The PDK used here is ASAP7 with modified .lib files: the timing, capacitance and power values were changed, while the .lef, .gds and wire RC files are unchanged. All results below are for the modified .lib, and differ from what the original PDK gives.

===== src/rtl/wb_byte_bridge_pkg.sv =====
// Shared FSM states, status codes and command fields
// for the byte-serial to Wishbone bridge.
package wb_byte_bridge_pkg;

  typedef enum logic [3:0] {
    S_CMD  = 4'd0,
    S_ADR0 = 4'd1,
    S_ADR1 = 4'd2,
    S_D0   = 4'd3,
    S_D1   = 4'd4,
    S_D2   = 4'd5,
    S_D3   = 4'd6,
    S_BUS  = 4'd7,
    S_STAT = 4'd8,
    S_RD0  = 4'd9,
    S_RD1  = 4'd10,
    S_RD2  = 4'd11,
    S_RD3  = 4'd12
  } state_t;

  localparam logic [7:0] STATUS_OK      = 8'h00;
  localparam logic [7:0] STATUS_TIMEOUT = 8'h01;

  localparam int CMD_WE_BIT = 7;

endpackage


===== src/rtl/wb_byte_bridge.sv =====
// Byte stream host to classic Wishbone master: cmd, addr, data in;
// status (+ read data) out. Ports: clk/rst_n, in_*, out_*, wb_*, busy.
module wb_byte_bridge #(
  parameter int ADR_W   = 14,
  parameter int TIMEOUT = 255
) (
  input  logic             clk,
  input  logic             rst_n,
  input  logic             in_valid,
  input  logic [7:0]       in_data,
  output logic             in_ready,
  output logic             out_valid,
  output logic [7:0]       out_data,
  input  logic             out_ready,
  output logic             wb_CYC,
  output logic             wb_STB,
  output logic             wb_WE,
  output logic [ADR_W-1:0] wb_ADR,
  output logic [3:0]       wb_SEL,
  output logic [31:0]      wb_DAT_MOSI,
  input  logic [31:0]      wb_DAT_MISO,
  input  logic             wb_ACK,
  output logic             busy
);

  import wb_byte_bridge_pkg::*;

  localparam logic [7:0] TO_LAST = 8'(TIMEOUT - 1);

  state_t             r_state;
  state_t             w_next;
  logic               r_we;
  logic [3:0]         r_sel;
  logic [ADR_W-1:0]   r_adr;
  logic [31:0]        r_dat;
  logic [7:0]         r_cnt;
  logic               r_to;
  logic               w_in_fire;
  logic               w_out_fire;
  logic               w_expire;

  assign w_in_fire  = in_valid & in_ready;
  assign w_out_fire = out_valid & out_ready;
  assign w_expire   = (r_cnt >= TO_LAST);

  always_ff @(posedge clk or negedge rst_n) begin
    if (!rst_n) r_state <= S_CMD;
    else        r_state <= w_next;
  end

  always_comb begin
    w_next = r_state;
    unique case (r_state)
      S_CMD:  if (w_in_fire) w_next = S_ADR0;
      S_ADR0: if (w_in_fire) w_next = S_ADR1;
      S_ADR1:
        if (w_in_fire) w_next = r_we ? S_D0 : S_BUS;
      S_D0:   if (w_in_fire) w_next = S_D1;
      S_D1:   if (w_in_fire) w_next = S_D2;
      S_D2:   if (w_in_fire) w_next = S_D3;
      S_D3:   if (w_in_fire) w_next = S_BUS;
      // ACK takes priority over an expiring counter
      S_BUS:
        if (wb_ACK || w_expire) w_next = S_STAT;
      S_STAT:
        if (w_out_fire)
          w_next = (!r_we && !r_to) ? S_RD0 : S_CMD;
      S_RD0:  if (w_out_fire) w_next = S_RD1;
      S_RD1:  if (w_out_fire) w_next = S_RD2;
      S_RD2:  if (w_out_fire) w_next = S_RD3;
      S_RD3:  if (w_out_fire) w_next = S_CMD;
      default: w_next = S_CMD;
    endcase
  end

  always_comb begin
    in_ready  = 1'b0;
    out_valid = 1'b0;
    out_data  = 8'h00;
    wb_CYC    = 1'b0;
    wb_STB    = 1'b0;
    busy      = (r_state != S_CMD);
    unique case (r_state)
      S_CMD, S_ADR0, S_ADR1,
      S_D0, S_D1, S_D2, S_D3:
        in_ready = 1'b1;
      S_BUS: begin
        wb_CYC = 1'b1;
        wb_STB = 1'b1;
      end
      S_STAT: begin
        out_valid = 1'b1;
        out_data  = r_to ? STATUS_TIMEOUT : STATUS_OK;
      end
      S_RD0, S_RD1, S_RD2, S_RD3: begin
        out_valid = 1'b1;
        out_data  = r_dat[7:0];
      end
      default: ;
    endcase
  end

  // r_dat shifts right: write bytes enter at the top so D0
  // ends at [7:0]; read bytes leave from [7:0].
  always_ff @(posedge clk or negedge rst_n) begin
    if (!rst_n) begin
      r_we  <= 1'b0;
      r_sel <= 4'h0;
      r_adr <= '0;
      r_dat <= 32'h0;
      r_cnt <= 8'h0;
      r_to  <= 1'b0;
    end else begin
      if (r_state != S_BUS) r_cnt <= 8'h0;
      unique case (r_state)
        S_CMD: if (w_in_fire) begin
          r_we  <= in_data[CMD_WE_BIT];
          r_sel <= in_data[3:0];
        end
        S_ADR0: if (w_in_fire) r_adr[7:0] <= in_data;
        S_ADR1: if (w_in_fire)
          r_adr[ADR_W-1:8] <= in_data[ADR_W-9:0];
        S_D0, S_D1, S_D2, S_D3:
          if (w_in_fire) r_dat <= {in_data, r_dat[31:8]};
        S_BUS: begin
          if (wb_ACK) begin
            r_to <= 1'b0;
            if (!r_we) r_dat <= wb_DAT_MISO;
          end else if (w_expire) begin
            r_to <= 1'b1;
          end
          if (r_cnt != 8'hFF) r_cnt <= r_cnt + 8'd1;
        end
        S_RD0, S_RD1, S_RD2, S_RD3:
          if (w_out_fire) r_dat <= {8'h00, r_dat[31:8]};
        default: ;
      endcase
    end
  end

  assign wb_WE       = r_we;
  assign wb_ADR      = r_adr;
  assign wb_SEL      = r_sel;
  assign wb_DAT_MOSI = r_dat;

endmodule


===== config.mk =====
export PLATFORM = asap7
export DESIGN_NAME = wb_byte_bridge
export DESIGN_NICKNAME = d
export VERILOG_FILES = /design/src/rtl/wb_byte_bridge_pkg.sv /design/src/rtl/wb_byte_bridge.sv
export SDC_FILE = /design/constraint.sdc
export NUM_CORES = 1
export LEC_CHECK = 0
export BUFFER_PORTS_ARGS = -buffer_cell BUFx2_ASAP7_75t_R
export CAP_MARGIN = 25
export CORE_UTILIZATION = 40
export CORNER = TC
export DETAILED_ROUTE_END_ITERATION = 10
export PLACE_DENSITY = 0.66
export SLEW_MARGIN = 40
export SYNTH_ARGS = -nofsm -noshare
export SYNTH_HDL_FRONTEND = slang
export SYNTH_SLANG_ARGS = --single-unit
export TC_NLDM_LIB_FILES = /design/modified/asap7sc7p5t_AO_RVT_TT_nldm_211120.lib /design/modified/asap7sc7p5t_INVBUF_RVT_TT_nldm_220122.lib /design/modified/asap7sc7p5t_OA_RVT_TT_nldm_211120.lib /design/modified/asap7sc7p5t_SIMPLE_RVT_TT_nldm_211120.lib /design/modified/asap7sc7p5t_SEQ_RVT_TT_nldm_220123.lib

===== constraint.sdc =====
# times in ps, capacitances in fF
create_clock -name clk -period 750 [get_ports clk]
set_input_delay 150 -clock clk [delete_from_list [all_inputs] [get_ports clk]]
set_output_delay 150 -clock clk [all_outputs]
set_load 10 [all_outputs]

===== asap7_excerpts/config.mk =====
# From asap7/config.mk (excerpt)
# The design's config.mk overrides what is set with ?=.
export DONT_USE_CELLS          = *x1p*_ASAP7* *xp*_ASAP7*
export DONT_USE_CELLS          += SDF* ICG*
export MIN_ROUTING_LAYER       ?= M2
export MIN_CLK_ROUTING_LAYER   ?= M4
export MAX_ROUTING_LAYER       ?= M7

===== asap7_excerpts/tech.lef =====
# From asap7/lef/asap7_tech_1x_201209.lef (excerpt)
LAYER M1
  TYPE ROUTING ;
  DIRECTION VERTICAL ;
  PITCH 0.036 ;
  WIDTH 0.018 ;
END M1
LAYER M2
  TYPE ROUTING ;
  DIRECTION HORIZONTAL ;
  WIDTH 0.018 ;
  PITCH 0.045 0.036 ;
END M2
LAYER M3
  TYPE ROUTING ;
  DIRECTION VERTICAL ;
  PITCH 0.036 ;
  WIDTH 0.018 ;
END M3
LAYER M4
  TYPE ROUTING ;
  DIRECTION HORIZONTAL ;
  PITCH 0.048 ;
  WIDTH 0.024 ;
END M4
LAYER M5
  TYPE ROUTING ;
  DIRECTION VERTICAL ;
  PITCH 0.048 ;
  WIDTH 0.024 ;
END M5
LAYER M6
  TYPE ROUTING ;
  DIRECTION HORIZONTAL ;
  PITCH 0.064 ;
  WIDTH 0.032 ;
END M6
LAYER M7
  TYPE ROUTING ;
  DIRECTION VERTICAL ;
  PITCH 0.064 ;
  WIDTH 0.032 ;
  TYPE ROUTING ;
  DIRECTION VERTICAL ;
END M7
# From asap7/lef/asap7sc7p5t_28_R_1x_220121a.lef (excerpt)
SITE asap7sc7p5t
  CLASS CORE ;
  SIZE 0.054 BY 0.270 ;
END asap7sc7p5t

===== asap7_excerpts/setRC.tcl =====
# From asap7/setRC.tcl (excerpt)
# Resistance in kohm and capacitance in fF, per um of wire. Final timing uses extracted values instead.
set_layer_rc -layer M2 -resistance 4.62311E-02 -capacitance 1.84542E-01
set_layer_rc -layer M3 -resistance 3.63251E-02 -capacitance 1.53955E-01
set_layer_rc -layer M4 -resistance 2.03083E-02 -capacitance 1.89434E-01
set_layer_rc -layer M5 -resistance 1.93005E-02 -capacitance 1.71593E-01
set_layer_rc -layer M6 -resistance 1.18619E-02 -capacitance 1.76146E-01
set_layer_rc -layer M7 -resistance 1.25311E-02 -capacitance 1.47030E-01
set_wire_rc -signal -resistance 3.23151E-02 -capacitance 1.73323E-01
set_wire_rc -clock -resistance 5.13971E-02 -capacitance 1.44549E-01

===== asap7_excerpts/modified/cells.lib =====
/* modified .lib (not the original values) */
/* An excerpt, not the whole library; the values are the modified ones that the flow read. It holds,
   for a selection of cell families, the type with the most total area after synthesis of the first
   run. Some cells of the worst setup path after synthesis of the first run are included. Some of
   that path's arcs have their delay table, with only the index points near the path's slews and
   loads. The other tables are samples, cut to their first index points. Units and nominal
   conditions, the same in each file, are given once. Other cells, attributes and tables are
   omitted. */
/* /design/modified/asap7sc7p5t_AO_RVT_TT_nldm_211120.lib (modified) */
library (asap7sc7p5t_AO_RVT_TT_nldm_211120) {
  delay_model : table_lookup;
  capacitive_load_unit (1,ff);
  leakage_power_unit : "1pW";
  time_unit : "1ps";
  voltage_unit : "1V";
  input_threshold_pct_fall : 50;
  input_threshold_pct_rise : 50;
  nom_voltage : 0.7;
  output_threshold_pct_fall : 50;
  output_threshold_pct_rise : 50;
  slew_lower_threshold_pct_fall : 10;
  slew_lower_threshold_pct_rise : 10;
  slew_upper_threshold_pct_fall : 90;
  slew_upper_threshold_pct_rise : 90;
  lu_table_template (delay_template_7x7_x1) {
    variable_1 : input_net_transition;
    variable_2 : total_output_net_capacitance;
  }
  power_lut_template (power_template_7x7_x1) {
    variable_1 : input_transition_time;
    variable_2 : total_output_net_capacitance;
  }
  cell (AO221x1_ASAP7_75t_R) {
    area : 0.1458;
    leakage_power () {
      value : 154.373;
    }
    pin (Y) {
      direction : output;
      function : "(A1 * A2) + (B1 * B2) + (C)";
      timing () {
        related_pin : "A1";
        timing_sense : positive_unate;
        timing_type : combinational;
        cell_rise (delay_template_7x7_x1) {
          index_1 ("5, 10, 20");
          index_2 ("0.72, 1.44");
          values ( \
            "44.1375, 50.6971", \
            "46.6211, 53.1748", \
            "52.2456, 58.8146" \
          );
        }
      }
      internal_power () {
        related_pin : "C";
        when : "(!A1 * !A2 * !B1 * !B2)";
        rise_power (power_template_7x7_x1) {
          index_1 ("5, 10");
          index_2 ("0.72, 1.44, 2.88");
          values ( \
            "0.151507, 0.157599, 0.163318", \
            "0.147867, 0.153698, 0.159819" \
          );
        }
      }
    }
    pin (A1) {
      direction : input;
      capacitance : 0.47191;
    }
    pin (A2) {
      direction : input;
      capacitance : 0.437606;
    }
    pin (B1) {
      direction : input;
      capacitance : 0.517836;
    }
    pin (B2) {
      direction : input;
      capacitance : 0.484954;
    }
    pin (C) {
      direction : input;
      capacitance : 0.481658;
    }
  }
}
/* /design/modified/asap7sc7p5t_INVBUF_RVT_TT_nldm_220122.lib (modified) */
library (asap7sc7p5t_INVBUF_RVT_TT_nldm_211120) {
  lu_table_template (delay_template_7x7_x1) {
    variable_1 : input_net_transition;
    variable_2 : total_output_net_capacitance;
  }
  cell (BUFx2_ASAP7_75t_R) {
    area : 0.0729;
    leakage_power () {
      value : 160.983;
    }
    pin (Y) {
      direction : output;
      function : "A";
    }
    pin (A) {
      direction : input;
      capacitance : 0.619764;
    }
  }
  cell (BUFx6f_ASAP7_75t_R) {
    area : 0.1458;
    pin (Y) {
      direction : output;
      function : "A";
      timing () {
        related_pin : "A";
        timing_sense : positive_unate;
        timing_type : combinational;
        cell_rise (delay_template_7x7_x1) {
          index_1 ("40, 80, 160");
          index_2 ("5.76, 11.52, 23.04");
          values ( \
            "35.3479, 40.9217, 51.2946", \
            "44.3353, 50.0061, 60.3924", \
            "56.2923, 62.2518, 72.6727" \
          );
        }
      }
    }
    pin (A) {
      direction : input;
      capacitance : 1.39533;
    }
  }
  cell (INVx1_ASAP7_75t_R) {
    area : 0.04374;
    leakage_power () {
      value : 45.5313;
    }
    pin (Y) {
      direction : output;
      function : "!A";
    }
    pin (A) {
      direction : input;
      capacitance : 0.694319;
    }
  }
  cell (INVx4_ASAP7_75t_R) {
    area : 0.08748;
    pin (Y) {
      direction : output;
      function : "!A";
      timing () {
        related_pin : "A";
        timing_sense : negative_unate;
        timing_type : combinational;
        cell_fall (delay_template_7x7_x1) {
          index_1 ("10, 20, 40");
          index_2 ("2.88, 5.76");
          values ( \
            "8.94638, 12.012", \
            "11.7218, 15.8039", \
            "15.352, 21.0601" \
          );
        }
      }
    }
    pin (A) {
      direction : input;
      capacitance : 2.61682;
    }
  }
}
/* /design/modified/asap7sc7p5t_OA_RVT_TT_nldm_211120.lib (modified) */
library (asap7sc7p5t_OA_RVT_TT_nldm_211120) {
  lu_table_template (delay_template_7x7_x1) {
    variable_1 : input_net_transition;
    variable_2 : total_output_net_capacitance;
  }
  power_lut_template (power_template_7x7_x1) {
    variable_1 : input_transition_time;
    variable_2 : total_output_net_capacitance;
  }
  cell (OA21x2_ASAP7_75t_R) {
    area : 0.10206;
    leakage_power () {
      value : 145.814;
    }
    pin (Y) {
      direction : output;
      function : "(A1 * B) + (A2 * B)";
      timing () {
        related_pin : "A1";
        timing_sense : positive_unate;
        timing_type : combinational;
        cell_rise (delay_template_7x7_x1) {
          index_1 ("5, 10, 20");
          index_2 ("1.44, 2.88");
          values ( \
            "23.5591, 27.6782", \
            "25.2578, 29.3741", \
            "28.9551, 33.009" \
          );
        }
      }
      internal_power () {
        related_pin : "B";
        when : "(!A1 * A2)";
        rise_power (power_template_7x7_x1) {
          index_1 ("5, 10");
          index_2 ("1.44, 2.88, 5.76");
          values ( \
            "0.242001, 0.253696, 0.265561", \
            "0.236842, 0.248184, 0.260352" \
          );
        }
      }
    }
    pin (A1) {
      direction : input;
      capacitance : 0.626793;
    }
    pin (A2) {
      direction : input;
      capacitance : 0.660927;
    }
    pin (B) {
      direction : input;
      capacitance : 0.647099;
    }
  }
}
/* /design/modified/asap7sc7p5t_SIMPLE_RVT_TT_nldm_211120.lib (modified) */
library (asap7sc7p5t_SIMPLE_RVT_TT_nldm_211120) {
  lu_table_template (delay_template_7x7_x1) {
    variable_1 : input_net_transition;
    variable_2 : total_output_net_capacitance;
  }
  cell (AND2x2_ASAP7_75t_R) {
    area : 0.08748;
    leakage_power () {
      value : 158.773;
    }
    pin (Y) {
      direction : output;
      function : "(A * B)";
      timing () {
        related_pin : "A";
        timing_sense : positive_unate;
        timing_type : combinational;
        cell_rise (delay_template_7x7_x1) {
          index_1 ("5, 10");
          index_2 ("1.44, 2.88");
          values ( \
            "31.1983, 36.9513", \
            "33.1431, 38.8787" \
          );
        }
      }
    }
    pin (A) {
      direction : input;
      capacitance : 0.526825;
    }
    pin (B) {
      direction : input;
      capacitance : 0.573691;
    }
  }
  cell (NAND2x1_ASAP7_75t_R) {
    area : 0.08748;
    leakage_power () {
      value : 107.658;
    }
    pin (Y) {
      direction : output;
      function : "(!A) + (!B)";
      timing () {
        related_pin : "A";
        timing_sense : negative_unate;
        timing_type : combinational;
        cell_rise (delay_template_7x7_x1) {
          index_1 ("5, 10, 20");
          index_2 ("0.72, 1.44, 2.88");
          values ( \
            "11.1035, 14.2752, 20.4614", \
            "12.939, 16.2148, 22.3803", \
            "16.8532, 20.0673, 26.3093" \
          );
        }
      }
    }
    pin (A) {
      direction : input;
      capacitance : 1.26743;
    }
    pin (B) {
      direction : input;
      capacitance : 1.26762;
    }
  }
  cell (NOR2x1_ASAP7_75t_R) {
    area : 0.08748;
    leakage_power () {
      value : 62.3677;
    }
    pin (Y) {
      direction : output;
      function : "(!A * !B)";
      timing () {
        related_pin : "A";
        timing_sense : negative_unate;
        timing_type : combinational;
        cell_rise (delay_template_7x7_x1) {
          index_1 ("5, 10, 20");
          index_2 ("0.72, 1.44");
          values ( \
            "14.8139, 19.2921", \
            "17.2138, 21.7274", \
            "21.0243, 26.0467" \
          );
        }
      }
    }
    pin (A) {
      direction : input;
      capacitance : 1.01137;
    }
    pin (B) {
      direction : input;
      capacitance : 1.02735;
    }
  }
  cell (OR2x2_ASAP7_75t_R) {
    area : 0.08748;
    leakage_power () {
      value : 133.666;
    }
    pin (Y) {
      direction : output;
      function : "(A) + (B)";
    }
    pin (A) {
      direction : input;
      capacitance : 0.562456;
    }
    pin (B) {
      direction : input;
      capacitance : 0.578048;
    }
  }
  cell (OR4x1_ASAP7_75t_R) {
    area : 0.10206;
    pin (Y) {
      direction : output;
      function : "(A) + (B) + (C) + (D)";
      timing () {
        related_pin : "A";
        timing_sense : positive_unate;
        timing_type : combinational;
        cell_fall (delay_template_7x7_x1) {
          index_1 ("10, 20");
          index_2 ("0.72, 1.44, 2.88");
          values ( \
            "55.6509, 62.6101, 73.9142", \
            "59.6356, 66.6101, 77.8695" \
          );
        }
      }
    }
    pin (A) {
      direction : input;
      capacitance : 0.661754;
    }
    pin (B) {
      direction : input;
      capacitance : 0.612559;
    }
    pin (C) {
      direction : input;
      capacitance : 0.608032;
    }
    pin (D) {
      direction : input;
      capacitance : 0.629628;
    }
  }
  cell (TIEHIx1_ASAP7_75t_R) {
    area : 0.04374;
    leakage_power () {
      value : 1.08727;
    }
    pin (H) {
      direction : output;
      function : "1";
    }
  }
  cell (XNOR2x2_ASAP7_75t_R) {
    area : 0.16038;
    leakage_power () {
      value : 182.133;
    }
    pin (Y) {
      direction : output;
      function : "(A * B) + (!A * !B)";
      timing () {
        related_pin : "A";
        timing_sense : positive_unate;
        timing_type : combinational;
        when : "B";
        cell_rise (delay_template_7x7_x1) {
          index_1 ("5, 10");
          index_2 ("1.44, 2.88, 5.76");
          values ( \
            "25.4723, 29.7711, 37.1535", \
            "26.8153, 31.1136, 38.4975" \
          );
        }
      }
    }
    pin (A) {
      direction : input;
      capacitance : 1.11855;
    }
    pin (B) {
      direction : input;
      capacitance : 1.0814;
    }
  }
}
/* /design/modified/asap7sc7p5t_SEQ_RVT_TT_nldm_220123.lib (modified) */
library (asap7sc7p5t_SEQ_RVT_TT_nldm_220123) {
  lu_table_template (delay_template_7x7) {
    variable_1 : input_net_transition;
    variable_2 : total_output_net_capacitance;
  }
  power_lut_template (passive_power_template_7x1) {
    variable_1 : input_transition_time;
  }
  cell (DFFASRHQNx1_ASAP7_75t_R) {
    area : 0.37908;
    leakage_power () {
      value : 326.067;
    }
    pin (QN) {
      direction : output;
      function : "IQN";
      timing () {
        related_pin : "CLK";
        timing_sense : non_unate;
        timing_type : rising_edge;
        cell_rise (delay_template_7x7) {
          index_1 ("5, 10");
          index_2 ("0.72, 1.44, 2.88");
          values ( \
            "81.0319, 89.2267, 102.703", \
            "83.7569, 91.949, 105.434" \
          );
        }
      }
    }
    pin (CLK) {
      direction : input;
      capacitance : 0.523076;
      internal_power () {
        when : "(!D * !RESETN * !SETN * !QN)";
        rise_power (passive_power_template_7x1) {
          index_1 ("5, 10");
          values ( \
            "0.360469, 0.356546" \
          );
        }
      }
    }
    pin (D) {
      direction : input;
      capacitance : 0.634697;
    }
    pin (RESETN) {
      direction : input;
      capacitance : 0.835963;
    }
    pin (SETN) {
      direction : input;
      capacitance : 1.21978;
    }
    ff (IQN,IQNN) {
      clear : "!SETN";
      clocked_on : "CLK";
      next_state : "!D";
      preset : "!RESETN";
    }
  }
}

(results with the modified .lib)
== After elaboration in Yosys (flattened, before gate mapping) ==
Cells that the tools add are included.
Storage, ports and cells
  word-level logic and storage cells: 92
  flip-flop bits (word level): 64
  ROM bits: 0
  memories kept: 0
  bits in latches: 0
  memory bits (writable): 0
  bits of input ports: 45
  output and inout bits: 64
Cells by class
  bitwise gates (word level): 2
  order comparisons: 1
  shift operators: 0
  $add $sub $neg: 1
  reduce and logical (&&, ||, !) cells: 18
  mux-type cells: 31
  divide/modulo/power cells: 0
  multipliers: 0
  equality and inequality tests: 31
Operators by type and width (count)
  2-to-1 mux 32 bit: 4
  case mux 32 bit (3 select lines): 1
  2-to-1 mux 4 bit: 14
  case mux 4 bit (13 select lines): 1
  inequality test 2 bit (second input constant): 17
  2-to-1 mux 8 bit: 3
  == test 4 bit (second input constant): 5
  == test 4 x 3 -> 1 bit (second input constant): 4
  case mux 8 bit (2 select lines): 1
  AND reduction 13 bit: 1
  adder 8 x 1 -> 8 bit (second input constant): 1
  == test 4 x 2 -> 1 bit (second input constant): 2
  greater-or-equal comparator 8 bit (second input constant): 1
  inequality test 8 bit (second input constant): 1
  AND reduction 2 bit: 4
  OR reduction 4 bit: 2
  OR reduction 7 bit: 1
  2-to-1 mux 1 bit: 6
  AND reduction 5 bit: 1
  OR reduction 5 bit: 1
  == test 4 x 1 -> 1 bit (second input constant): 1
  zero test 4 bit: 1
  inequality test 4 x 3 -> 1 bit (second input constant): 1
  nonzero test 4 bit: 1
  7 further kinds: 9

== Depth between registers and ports, before layout ==
Gate-level depths: netlist of the first run.
  depth after elaboration: 6
  gate-level depth with buffers: 10
  gate-level depth less buffers: 6

== Worst setup path after synthesis of the first run ==
Ideal clock, no wire load.
  path type: register to output
  start point: reg r_state[3]
  end point: out wb_STB
  data required time: 600.0 ps
  arrival: 392.7 ps
  slack: 207.3 ps
  stages on the path, launching flop included: 8
  buffers on the path: 4
  path through: DFFASRHQNx1 > BUFx6f > INVx4 > OR4x1 > BUFx3 > INVx3 > BUFx2 > BUFx2
Between the ends
  cells in the longest elaborated chain, start to end: 2
Ends and longest elaborated chain
  from (decl): RTL line wb_byte_bridge.sv:30  | state_t r_state;
  from (signal assigned): RTL line wb_byte_bridge.sv:48  | else r_state <= w_next;
  == test 4 x 3 -> 1 bit
  2-to-1 mux 1 bit
  to (decl): RTL line wb_byte_bridge.sv:16  | output logic wb_STB,
Every way passes these cells.

== Worst setup path in the final report of the first run ==
  start point: reg r_state[1]
  end point: out out_data[6]
Between the ends
  cells in the longest elaborated chain, start to end: 3
  elaborated cells on any way between the ends: 7
  classes of those cells: 5 x eq/ne; 1 x mux; 1 x reduce/logical
Ends and longest elaborated chain
  == test 4 bit: RTL line wb_byte_bridge.sv:83  | unique case (r_state)
  OR reduction 4 bit: RTL line wb_byte_bridge.sv:83
  case mux 8 bit (2 select lines) (*): RTL line wb_byte_bridge.sv:83
  to (decl): RTL line wb_byte_bridge.sv:13  | output logic [7:0] out_data,
Mark *: on every way between the ends. The rest lies on a longest branch, timed or not.

== Use of the excerpt's cells after synthesis of the first run ==
Cells by type
  DFFASRHQNx1: count 64, total area 24.261 sq um
  AO221x1: count 25, total area 3.645 sq um
  OA21x2: count 35, total area 3.572 sq um
  NAND2x1: count 35, total area 3.062 sq um
  INVx1: count 58, total area 2.537 sq um
  NOR2x1: count 29, total area 2.537 sq um
  OR2x2: count 27, total area 2.362 sq um
  BUFx2: count 21, total area 1.531 sq um
  BUFx6f: count 5, total area 0.729 sq um
  AND2x2: count 6, total area 0.525 sq um
  OR4x1: count 2, total area 0.204 sq um
  XNOR2x2: count 1, total area 0.160 sq um
  INVx4: count 1, total area 0.087 sq um
  TIEHIx1: count 1, total area 0.044 sq um
  other types (14): count 89, total area 9.754 sq um
  total: count 399, total area 55.010 sq um

== Cell delays on the worst setup path before layout of the first run ==
Ideal clock, no wire load.
Start of the path
  path type: register to output
  clock arrival at the launching flip-flop: 0.0 ps
Arcs
  DFFASRHQNx1: arc CLK to QN, edge in and out rise to rise, input slew 0.0 ps, load capacitance 1.39 fF, cell delay 86.0 ps, arrival at the output 86.0 ps
  BUFx6f: arc A to Y, edge in and out rise to rise, input slew 40.9 ps, load capacitance 7.53 fF, cell delay 37.3 ps, arrival at the output 123.2 ps
  INVx4: arc A to Y, edge in and out rise to fall, input slew 21.1 ps, load capacitance 5.76 fF, cell delay 16.1 ps, arrival at the output 139.3 ps
  OR4x1: arc A to Y, edge in and out fall to fall, input slew 17.6 ps, load capacitance 0.73 fF, cell delay 58.8 ps, arrival at the output 198.1 ps
  BUFx3: arc A to Y, edge in and out fall to fall, input slew 25.4 ps, load capacitance 5.10 fF, cell delay 37.5 ps, arrival at the output 235.6 ps
  INVx3: arc A to Y, edge in and out fall to rise, input slew 21.3 ps, load capacitance 4.27 fF, cell delay 18.3 ps, arrival at the output 253.9 ps
  BUFx2: arc A to Y, edge in and out rise to rise, input slew 21.4 ps, load capacitance 15.75 fF, cell delay 67.4 ps, arrival at the output 321.3 ps
  BUFx2: arc A to Y, edge in and out rise to rise, input slew 93.9 ps, load capacitance 10.00 fF, cell delay 71.4 ps, arrival at the output 392.7 ps
At the end point
  arrival: 392.7 ps
  data required time: 600.0 ps
  slack: 207.3 ps

(results with the modified .lib)
==> metrics.txt, run 1 <==
top fanout value on the critical path=11; Final setup viols=0; Max Transition Viols Final=0; reported net switching power=455 uW; tightest slew margin relative to the limit=43.6%; Initial Utilization=roughly 40%; top-area cell type share of the netlist area=between 40 and 50%; post-CTS resize count=0; share of post-route cells with drive strength above 1=38.1%; standard-cell row count=43; DR WL/cell=between 1.5 and 2 um; clock group share of total power=10.5%; IO Count=109; pin count of the biggest net entering global routing=51; actual slew at the worst max-slew pin=about 180 ps; Inserted Diodes=0; outcome=complete, no violations; Max Clock Freq=1460 MHz; number of distinct library cells after synthesis=28; clock tree from TritonCTS=done; reg2reg end=wb_DAT_MOSI[13]$_DFFE_PN0P_; detail-routed via count per cell=6.46; root buf cell=BUFx4; clk buf depth=2; fraction of synthesis flops using an asynchronous set or reset pin=100%; design internal power=581 uW; height of the die=13.7 um; filler instances=776; reg-to-reg slack, setup=about 140 ps; clock period minus worst slack=686 ps; Req. time, crit path=600 ps; violation count after the first detailed-routing iteration=90; clock latency on the worst-skew pair=87 ps; Setup crit end kind=primary output; post-CTS setup buffer count=0; Seq cells post-synth=64; power per unit of standard cell area=15100 mW/mm2; instance count of the mapped netlist=399; number of hold buffers added after CTS=0; final standard cell utilization of the core=50.7%; static leakage power=50.8 nW; CTS Buf Count=9; post-synthesis area per instance=0.138 um2; cell area after synthesis=between 50 and 60 um2; area used by sequential logic in the layout=roughly 24 um2; routability congestion estimate from global placement=0.533; wirelength, routed=around 1.3 mm; number of cells in the design after placement=637; # nets final=609; final cell count without fillers=655; Power Total=1.04 mW; largest cells by area after synthesis=DFFASRHQNx1 (44%), AO221x1 (6.6%), OA21x2 (6.5%), NAND2x1 (5.6%), AO21x1 (4.8%); RSZ-0062 raised after global routing=no; class of the tightest hold or removal check=primary input to asynchronous set/reset pin; type of origin of the critical path=register; gr usage total=roughly 8.4%; yosys warns=1; flip-flop cell with the highest count after synthesis=DFFASRHQNx1; Tcrit/Tclk final=around 90%; CTS H-tree depth=3; proportion of total power due to net switching=between 40 and 50%; Detailed Routing Iterations Pass 1=4; launch instance of the worst register-to-register path=r_state[1]$_DFFE_PN0P_; CTS clk-pin slew, worst paths=29 ps; final-report hold violation count=0; setup TNS=0 ps; clock sink count=between 60 and 70; via count of the first global-routing pass=4052; DIE WIDTH=13.7 um; Die Area=188 um2; part of the power in combinational logic=a little over three fifths; via count=4230; sequential share of power=26.3%; antenna violation net count after detailed routing=0; worst setup path class=register to primary output; multi-input gate area in the final layout=about 25 um2; total of buffers placed on input and output ports=108; leftover overflow at the end of global routing=0; residual DRC count=0; clock skew after layout=about 5.5 ps; Final HPWL DP=roughly 960 um; data arrival time of the critical path=536 ps; sequential cell area fraction in the yosys report=44.1%; number of cells on the worst reg-to-reg path=6; Area growth, synth to finish=24.8%; wire length of the first global-routing pass=between 2 and 2.5 mm; Max-cap violations=0; floorplan core area=around 140 um2; cell type with the largest total area after synthesis=DFFASRHQNx1; largest voltage drop on the vdd net=around 4.1 mV
[critical path, cell delays in order (launching register included)]
cell	delay, ps
DFFASRHQNx1	161
AND2x2	91
AND2x2	50
OAI21x1	52
NOR2x1	34
BUFx2	58
[power by group through the flow]
| stage | Clock (mW) | Sequential, mW | Combinational (mW) |
|---|---|---|---|
| 3_3_place_gp | 0 | 0.277 | 0.645 |
| 3_5_place_dp | 0 | 0.277 | 0.655 |
| 6_report | 0.109 | 0.272 | 0.655 |
| 4_1_cts | 0.110 | 0.273 | 0.656 |
| 2_1_floorplan | 0 | 0.264 | 0.568 |
| 5_1_grt | 0.114 | 0.276 | 0.677 |
[area by class of cell]
cell class | count | area share [%]
inverters | 60 | 3.93
well taps | 86 | 3.65
clock inverters | 3 | 0.382
flip-flops and latches | 64 | 35.3
multi-input cells | 243 | 36.9
repair buffers | 122 | 13.4
clock buffers | 13 | 2.29
tie cells | 64 | 4.08
[layout by cell type (no fill, tap or decap), types with 2 or more instances in the layout]
cell type    count
DFFASRHQNx1     64
AND5x1           2
AOI211x1         9
BUFx4           10
OA211x2          5
INVx3            3
AND2x2           6
AOI21x1         12
INVx1           58
AND3x1           3
OAI21x1          3
BUFx10           2
AO32x1           3
AO21x1          29
OR3x1            5
BUFx2          108
NAND2x1         35
OR4x1            2
OA21x2          35
NOR2x1          29
AO22x1           8
AO221x1         25
OR2x2           27
BUFx3           12
TIEHIx1         64
[worst max path at each step]
stage / start / endpoint / cells past startpoint
2_1_floorplan: r_state[3]$_DFFE_PN0P_ / wb_STB / 7
3_3_place_gp: r_state[1]$_DFFE_PN0P_ / wb_DAT_MOSI[5]$_DFFE_PN0P_ / 6
3_5_place_dp: r_state[1]$_DFFE_PN0P_ / wb_DAT_MOSI[0]$_DFFE_PN0P_ / 6
4_1_cts: r_state[1]$_DFFE_PN0P_ / out_data[6] / 5
5_1_grt: r_state[1]$_DFFE_PN0P_ / out_data[6] / 5
6_report: r_state[1]$_DFFE_PN0P_ / out_data[6] / 5
[state kept, by name, summed over array words and instances (netlist names)]
name / cells
wb_WE: 1
r_to: 1
wb_DAT_MOSI: 32
r_state: 4
r_cnt: 8
wb_ADR: 14
wb_SEL: 4
[cells by family after synthesis]
group,count (synthesis),share of synthesized area [%]
DFF,64,44.1
other,1,0.0795
buffers and inverters,91,9.81
AOI/OAI and AO/OA,131,27.7
xor gates and xnor gates,2,0.583
and+or+nand+nor,110,17.7
[cells in the mapped netlist, drive strengths merged, types with 2 or more instances]
library cell / number
OR3: 5
AO22: 8
AOI211: 9
INV: 60
DFFASRHQN: 64
AOI21: 12
AND5: 2
NAND2: 35
AO21: 30
AO221: 25
OR2: 27
OA211: 5
AND3: 3
OR4: 2
OAI21: 3
OA21: 35
AND2: 6
BUF: 31
NOR2: 29
AO32: 4
[per-stage QoR]
stage	hold WS, ps	setup WS [ps]	instance area [um2]
finish	58.1	64.4	68.7
CTS	56.9	60.2	68.5
global placement	108	150	66.1
floorplan	102	207	57.8
global route	52.7	44.3	68.7
detailed placement	108	146	66.6
[metal layers]
layer  wire length, um  share of wire [%]  track usage (%)
M2                 477                 38             18.4
M5                  56                4.4             3.50
M7                   0                  0                0
M4                 109                8.6             2.56
M3                 623                 49             16.8
M6                   0                  0                0
Power figures use the tool's default switching activity.
==> inputs of run 2 (changes only) <==
clock period = 790 ps   (was 750 ps; I/O delays follow)
(results with the modified .lib)
==> run 2 against run 1 <==
- non-clock buffer count grew 1
- sequential share of layout area is essentially flat
- first-iteration DRC count grew 34%
- critical path depth is the same
- critical path type unchanged
- critical endpoint is now out_data[4]
- largest power group unchanged
- highest routed layer unchanged
==> metrics.txt, run 2 (synthesis results as in run 1) <==
outcome=complete, no violations (unchanged); most frequent CP cell=AND2x2 (unchanged); CTS Buf Count=9 (unchanged); count of cell instances traversed by the critical path=5 (unchanged); final non-filler cell area=68.7 um2 (about the same); pin count of the biggest net entering global routing=53 (was 51); M3 GRT Util=16.4% (was 16.8%); CP max-delay cell=DFFASRHQNx1 (unchanged); post-CTS setup buffer count=0 (unchanged); top cell family by delay on the critical path=simple AND/OR/NAND/NOR gates (unchanged); actual slew at the worst max-slew pin=189 ps (was 180 ps); via count of the first global-routing pass=3997 (was 4052); largest incremental delay on the critical path=162 ps (was 161 ps); Max Transition Viols Final=0 (unchanged); Area growth, synth to finish=24.9% (was 24.8%); post-CTS resize count=0 (unchanged); root buf cell=BUFx4 (unchanged); final hold slack=49.0 ps (was 58.1 ps); gr usage total=8.36% (was 8.41%); clock period minus worst slack=695 ps; most common cell after layout, fill and taps aside=BUFx2 (unchanged); RSZ-0062 raised after global routing=no (unchanged); GR Layer Usage M2=18.8% (was 18.4%); M4 capacity usage during global routing=2.81% (was 2.56%); Final setup viols=0 (unchanged); clock tree from TritonCTS=done (unchanged); static leakage power=50.8 nW (about the same); final cell count without fillers=656 (was 655); Req. time, crit path=632 ps (was 600 ps); Final HPWL DP=934 um (was 958 um); type of origin of the critical path=register (unchanged); routability congestion estimate from global placement=0.534 (was 0.533); CTS clk-pin slew, worst paths=32 ps (was 29 ps); Max-cap violations=0 (unchanged); largest voltage drop on the vdd net=4.35 mV (was 4.07 mV); share of post-route cells with drive strength above 1=38.2% (was 38.1%); number of hold buffers added after CTS=0 (unchanged); power per unit of standard cell area=14300 mW/mm2 (was 15100 mW/mm2); worst setup path class=register to primary output (unchanged); clock skew after layout=5.79 ps (was 5.48 ps); clock sink count=64 (unchanged); CTS H-tree depth=3 (unchanged); Max Clock Freq=1440 MHz; most used routing layer=M2 (unchanged); height of the die=13.7 um (unchanged); floorplan core area=135 um2 (unchanged); Power Total=982 uW (was 1.04 mW); residual DRC count=0 (unchanged); Initial Utilization=40.6% (unchanged); DIE WIDTH=13.7 um (unchanged); Die Area=188 um2 (unchanged); post-detailed-placement cell area=66.8 um2 (was 66.6 um2); flip-flop count of the largest register after layout=32 (unchanged); IO Count=109 (unchanged); Inserted Diodes=0 (unchanged); antenna violation net count after detailed routing=0 (unchanged); WP buf/inv=1 (unchanged); via count=4210 (was 4230); setup TNS=0 ps (unchanged); # nets final=610 (was 609); Detailed Routing Iterations Pass 1=4 (unchanged); number of cells in the design after placement=638 (was 637); clock latency on the worst-skew pair=88 ps (was 87 ps); Setup crit end kind=primary output (unchanged); detail-routed via count per cell=6.42 (was 6.46); wirelength, routed=1.26 mm (was 1.27 mm); final-report hold violation count=0 (unchanged); leftover overflow at the end of global routing=0 (unchanged); standard-cell row count=43 (unchanged); top fanout value on the critical path=11 (unchanged); total of buffers placed on input and output ports=108 (unchanged); data arrival time of the critical path=537 ps (was 536 ps); commonest cells after routing, fill and taps aside=BUFx2 (107), DFFASRHQNx1 (64), TIEHIx1 (64) (was BUFx2 (108), DFFASRHQNx1 (64), TIEHIx1 (64)); Tcrit/Tclk final=around 90%; number of cells on the worst reg-to-reg path=6 (unchanged); clk buf depth=2 (unchanged); DR WL/cell=1.93 um (about the same); class of the tightest hold or removal check=primary input to asynchronous set/reset pin (unchanged); wire length of the first global-routing pass=2.03 mm (about the same); tightest slew margin relative to the limit=40.9% (was 43.6%); cells along the critical path=AND2x2 > AND2x2 > OAI21x1 > NOR2x1 > BUFx2 (unchanged); violation count after the first detailed-routing iteration=121 (was 90)
[run 2: metrics by stage]
step | worst slack [ps] | utilization [%]
after global placement | 192 | 48.8
after floorplan | 239 | -
after detailed placement | 186 | 49.3
final | 94.9 | 50.7
after CTS | 91.9 | 50.6
after global routing | 73.9 | 50.7
[run 2: layout make-up]
type	count	area [um2]
repair buffers	123	9.35
fillers	730	66.7
multi-input cells	243	25.3
flip-flops and latches	64	24.3
inverters	60	2.70
well taps	86	2.51
tie cells	64	2.80
clock inverters	5	0.467
clock buffers	11	1.30
[run 2: layer usage]
| metal | up-vias | routed length (um) |
|---|---|---|
| M1 | 1607 | - |
| M2 | 2305 | 485 |
| M3 | 236 | 614 |
| M4 | 62 | 112 |
| M5 | 0 | 52 |
| M6 | 0 | 0 |
| M7 | - | 0 |
[run 2: path summary, 6_finish.rpt]
check	from	endpoint	slack [ps]
setup reg to reg	r_state[1]$_DFFE_PN0P_	wb_DAT_MOSI[20]$_DFFE_PN0P_	175
min in group clk	wb_ACK	r_to$_DFFE_PN0P_	86
hold / removal	rst_n	wb_DAT_MOSI[3]$_DFFE_PN0P_	49
hold reg to reg	r_cnt[7]$_DFF_PN0_	r_cnt[6]$_DFF_PN0_	103
setup / recovery	r_state[1]$_DFFE_PN0P_	out_data[4]	95
max in group asynchronous	rst_n	r_cnt[2]$_DFF_PN0_	592
[run 2: report_power, final]
| part | internal, mW | switching (mW) | leakage (nW) |
|---|---|---|---|
| clock | 0.0545 | 0.0433 | 2.41 |
| sequential | 0.212 | 0.0426 | 12.9 |
| combinational | 0.280 | 0.350 | 35.5 |
| total | 0.546 | 0.436 | 50.8 |
==> inputs of run 3 (changes only) <==
CTS_BUF_LIST = BUFx16f_ASAP7_75t_R   (was default)
(results with the modified .lib)
==> run 3 against run 2 <==
- clock skew is 0.21 ps higher
- clock-buffer cell count fell by 2
- first-iteration DRC count is 9.9% lower
- register-to-register slack better by 2 ps
- utilization rose by 1.3 points
- non-clock buffer count unchanged
- setup slack better by 28 ps
- largest power group unchanged
==> metrics.txt, run 3 (synthesis results as in run 1) <==
Final setup viols=0 (unchanged); DR WL/cell=1.93 um (about the same); Power Total=1.08 mW (was 982 uW); Req. time, crit path=632 ps (about the same); outcome=complete, no violations (unchanged); clock tree from TritonCTS=done (unchanged); IO Count=109 (unchanged); DIE WIDTH=13.7 um (unchanged); leftover overflow at the end of global routing=0 (unchanged); detail-routed via count per cell=6.46 (was 6.42); Area growth, synth to finish=28.0% (was 24.9%); largest voltage drop on the vdd net=4.67 mV (was 4.35 mV); power per unit of standard cell area=15300 mW/mm2 (was 14300 mW/mm2); post-CTS resize count=0 (unchanged); via count=4236 (was 4210); final-report hold violation count=0 (unchanged); setup TNS=0 ps (unchanged); share of post-route cells with drive strength above 1=38.2% (unchanged); multi-input gate area in the final layout=25.3 um2 (unchanged); pin count of the biggest net entering global routing=53 (unchanged); # nets final=610 (unchanged); class of the tightest hold or removal check=primary input to asynchronous set/reset pin (unchanged); clock latency on the worst-skew pair=66 ps (was 88 ps); violation count after the first detailed-routing iteration=109 (was 121); flip-flop count of the largest register after layout=32 (unchanged); total of buffers placed on input and output ports=108 (unchanged); Setup crit end kind=primary output (unchanged); residual DRC count=0 (unchanged); commonest cells after routing, fill and taps aside=BUFx2 (107), DFFASRHQNx1 (64), TIEHIx1 (64) (unchanged); antenna violation net count after detailed routing=0 (unchanged); actual slew at the worst max-slew pin=191 ps (was 189 ps); Initial Utilization=40.6% (unchanged); number of hold buffers added after CTS=0 (unchanged); gr usage total=8.40% (was 8.36%); Max Transition Viols Final=0 (unchanged); root buf cell=BUFx16f (was BUFx4); height of the die=13.7 um (unchanged); Max Clock Freq=1500 MHz (was 1440 MHz); data arrival time of the critical path=509 ps (was 537 ps); Final HPWL DP=934 um (unchanged); worst setup path startpoint=r_state[1]$_DFFE_PN0P_ (unchanged); Inserted Diodes=0 (unchanged); CTS clk-pin slew, worst paths=15 ps (was 32 ps); top fanout value on the critical path=11 (unchanged); most common cell after layout, fill and taps aside=BUFx2 (unchanged); clock sink count=64 (unchanged); area used by sequential logic in the layout=24.3 um2 (unchanged); floorplan core area=135 um2 (unchanged); post-CTS setup buffer count=0 (unchanged); wire length of the first global-routing pass=2.03 mm (about the same); clock period minus worst slack=667 ps (was 695 ps); routability congestion estimate from global placement=0.534 (unchanged); clock skew after layout=6.01 ps (was 5.79 ps); launch instance of the worst register-to-register path=r_state[1]$_DFFE_PN0P_ (unchanged); static leakage power=54.4 nW (was 50.8 nW); Detailed Routing Iterations Pass 1=4 (unchanged); tightest slew margin relative to the limit=40.4% (was 40.9%); Max-cap violations=0 (unchanged); clk buf depth=2 (unchanged); worst setup path class=register to primary output (unchanged); CTS Buf Count=9 (unchanged); wirelength, routed=1.27 mm (was 1.26 mm); CTS H-tree depth=3 (unchanged); Tcrit/Tclk final=84.5% (was 88.0%); via count of the first global-routing pass=4015 (was 3997); filler instances=716 (was 730); standard-cell row count=43 (unchanged); RSZ-0062 raised after global routing=no (unchanged); type of origin of the critical path=register (unchanged); Die Area=188 um2 (unchanged)
-- run 3: cell types whose count changed in the layout (fill, tap and decap cells not counted), sizes merged --
cell,change
BUF,-2
INV,+2
-- run 3: routing by layer --
metal	vias to the layer above	wire length [um]	GRT usage (%)
M1	1607	-	-
M2	2332	491	18.8
M3	240	616	16.4
M4	57	108	2.93
M5	0	51	3.08
M6	0	0	0
M7	-	0	0
-- run 3: worst paths after layout --
| check | slack, ps | to | cells past startpoint |
|---|---|---|---|
| max reg2reg | 178 | wb_DAT_MOSI[19]$_DFFE_PN0P_ | 6 |
| max | 123 | out_data[4] | 5 |
| min reg2reg | 106 | r_cnt[6]$_DFF_PN0_ | 1 |
| min in group clk | 106 | r_cnt[6]$_DFF_PN0_ | 1 |
| max in group asynchronous | 564 | wb_ADR[8]$_DFFE_PN0P_ | 2 |
| min | 81 | wb_DAT_MOSI[4]$_DFFE_PN0P_ | 1 |
-- run 3: report_power, final --
part	internal (mW)	total (mW)	leakage (nW)	switching, mW
Sequential	0.214	0.257	12.9	0.0426
Clock	0.136	0.190	6.03	0.0542
Combinational	0.280	0.629	35.5	0.350
-- run 3: critical path, cell delays in order, from the launching register on --
cell,delay [ps]
DFFASRHQNx1,154
AND2x2,90
AND2x2,50
OAI21x1,51
NOR2x1,35
BUFx2,59
-- run 3: area by class of cell --
cell class                      instances  area share, %
Sequential cell                        64           34.5
Clock inverter                          7          0.828
Timing Repair Buffer                  123           13.3
Inverter                               60           3.83
Clock buffer                            9           4.10
Tie cell                               64           3.98
Tap cell                               86           3.56
Multi-Input combinational cell        243           36.0
-- run 3: metrics by stage --
step / hold slack, ps / instance area [um2] / cells / utilization [%] / worst slack (ps)
2_1_floorplan: 102 / 57.8 / 462 / - / 239
3_3_place_gp: 109 / 66.1 / 632 / 48.8 / 192
3_5_place_dp: 111 / 66.8 / 638 / 49.3 / 186
4_1_cts: 78.5 / 70.2 / 654 / 51.9 / 122
5_1_grt: 77.5 / 70.4 / 656 / 52.0 / 106
6_report: 80.9 / 70.4 / 656 / 52.0 / 123
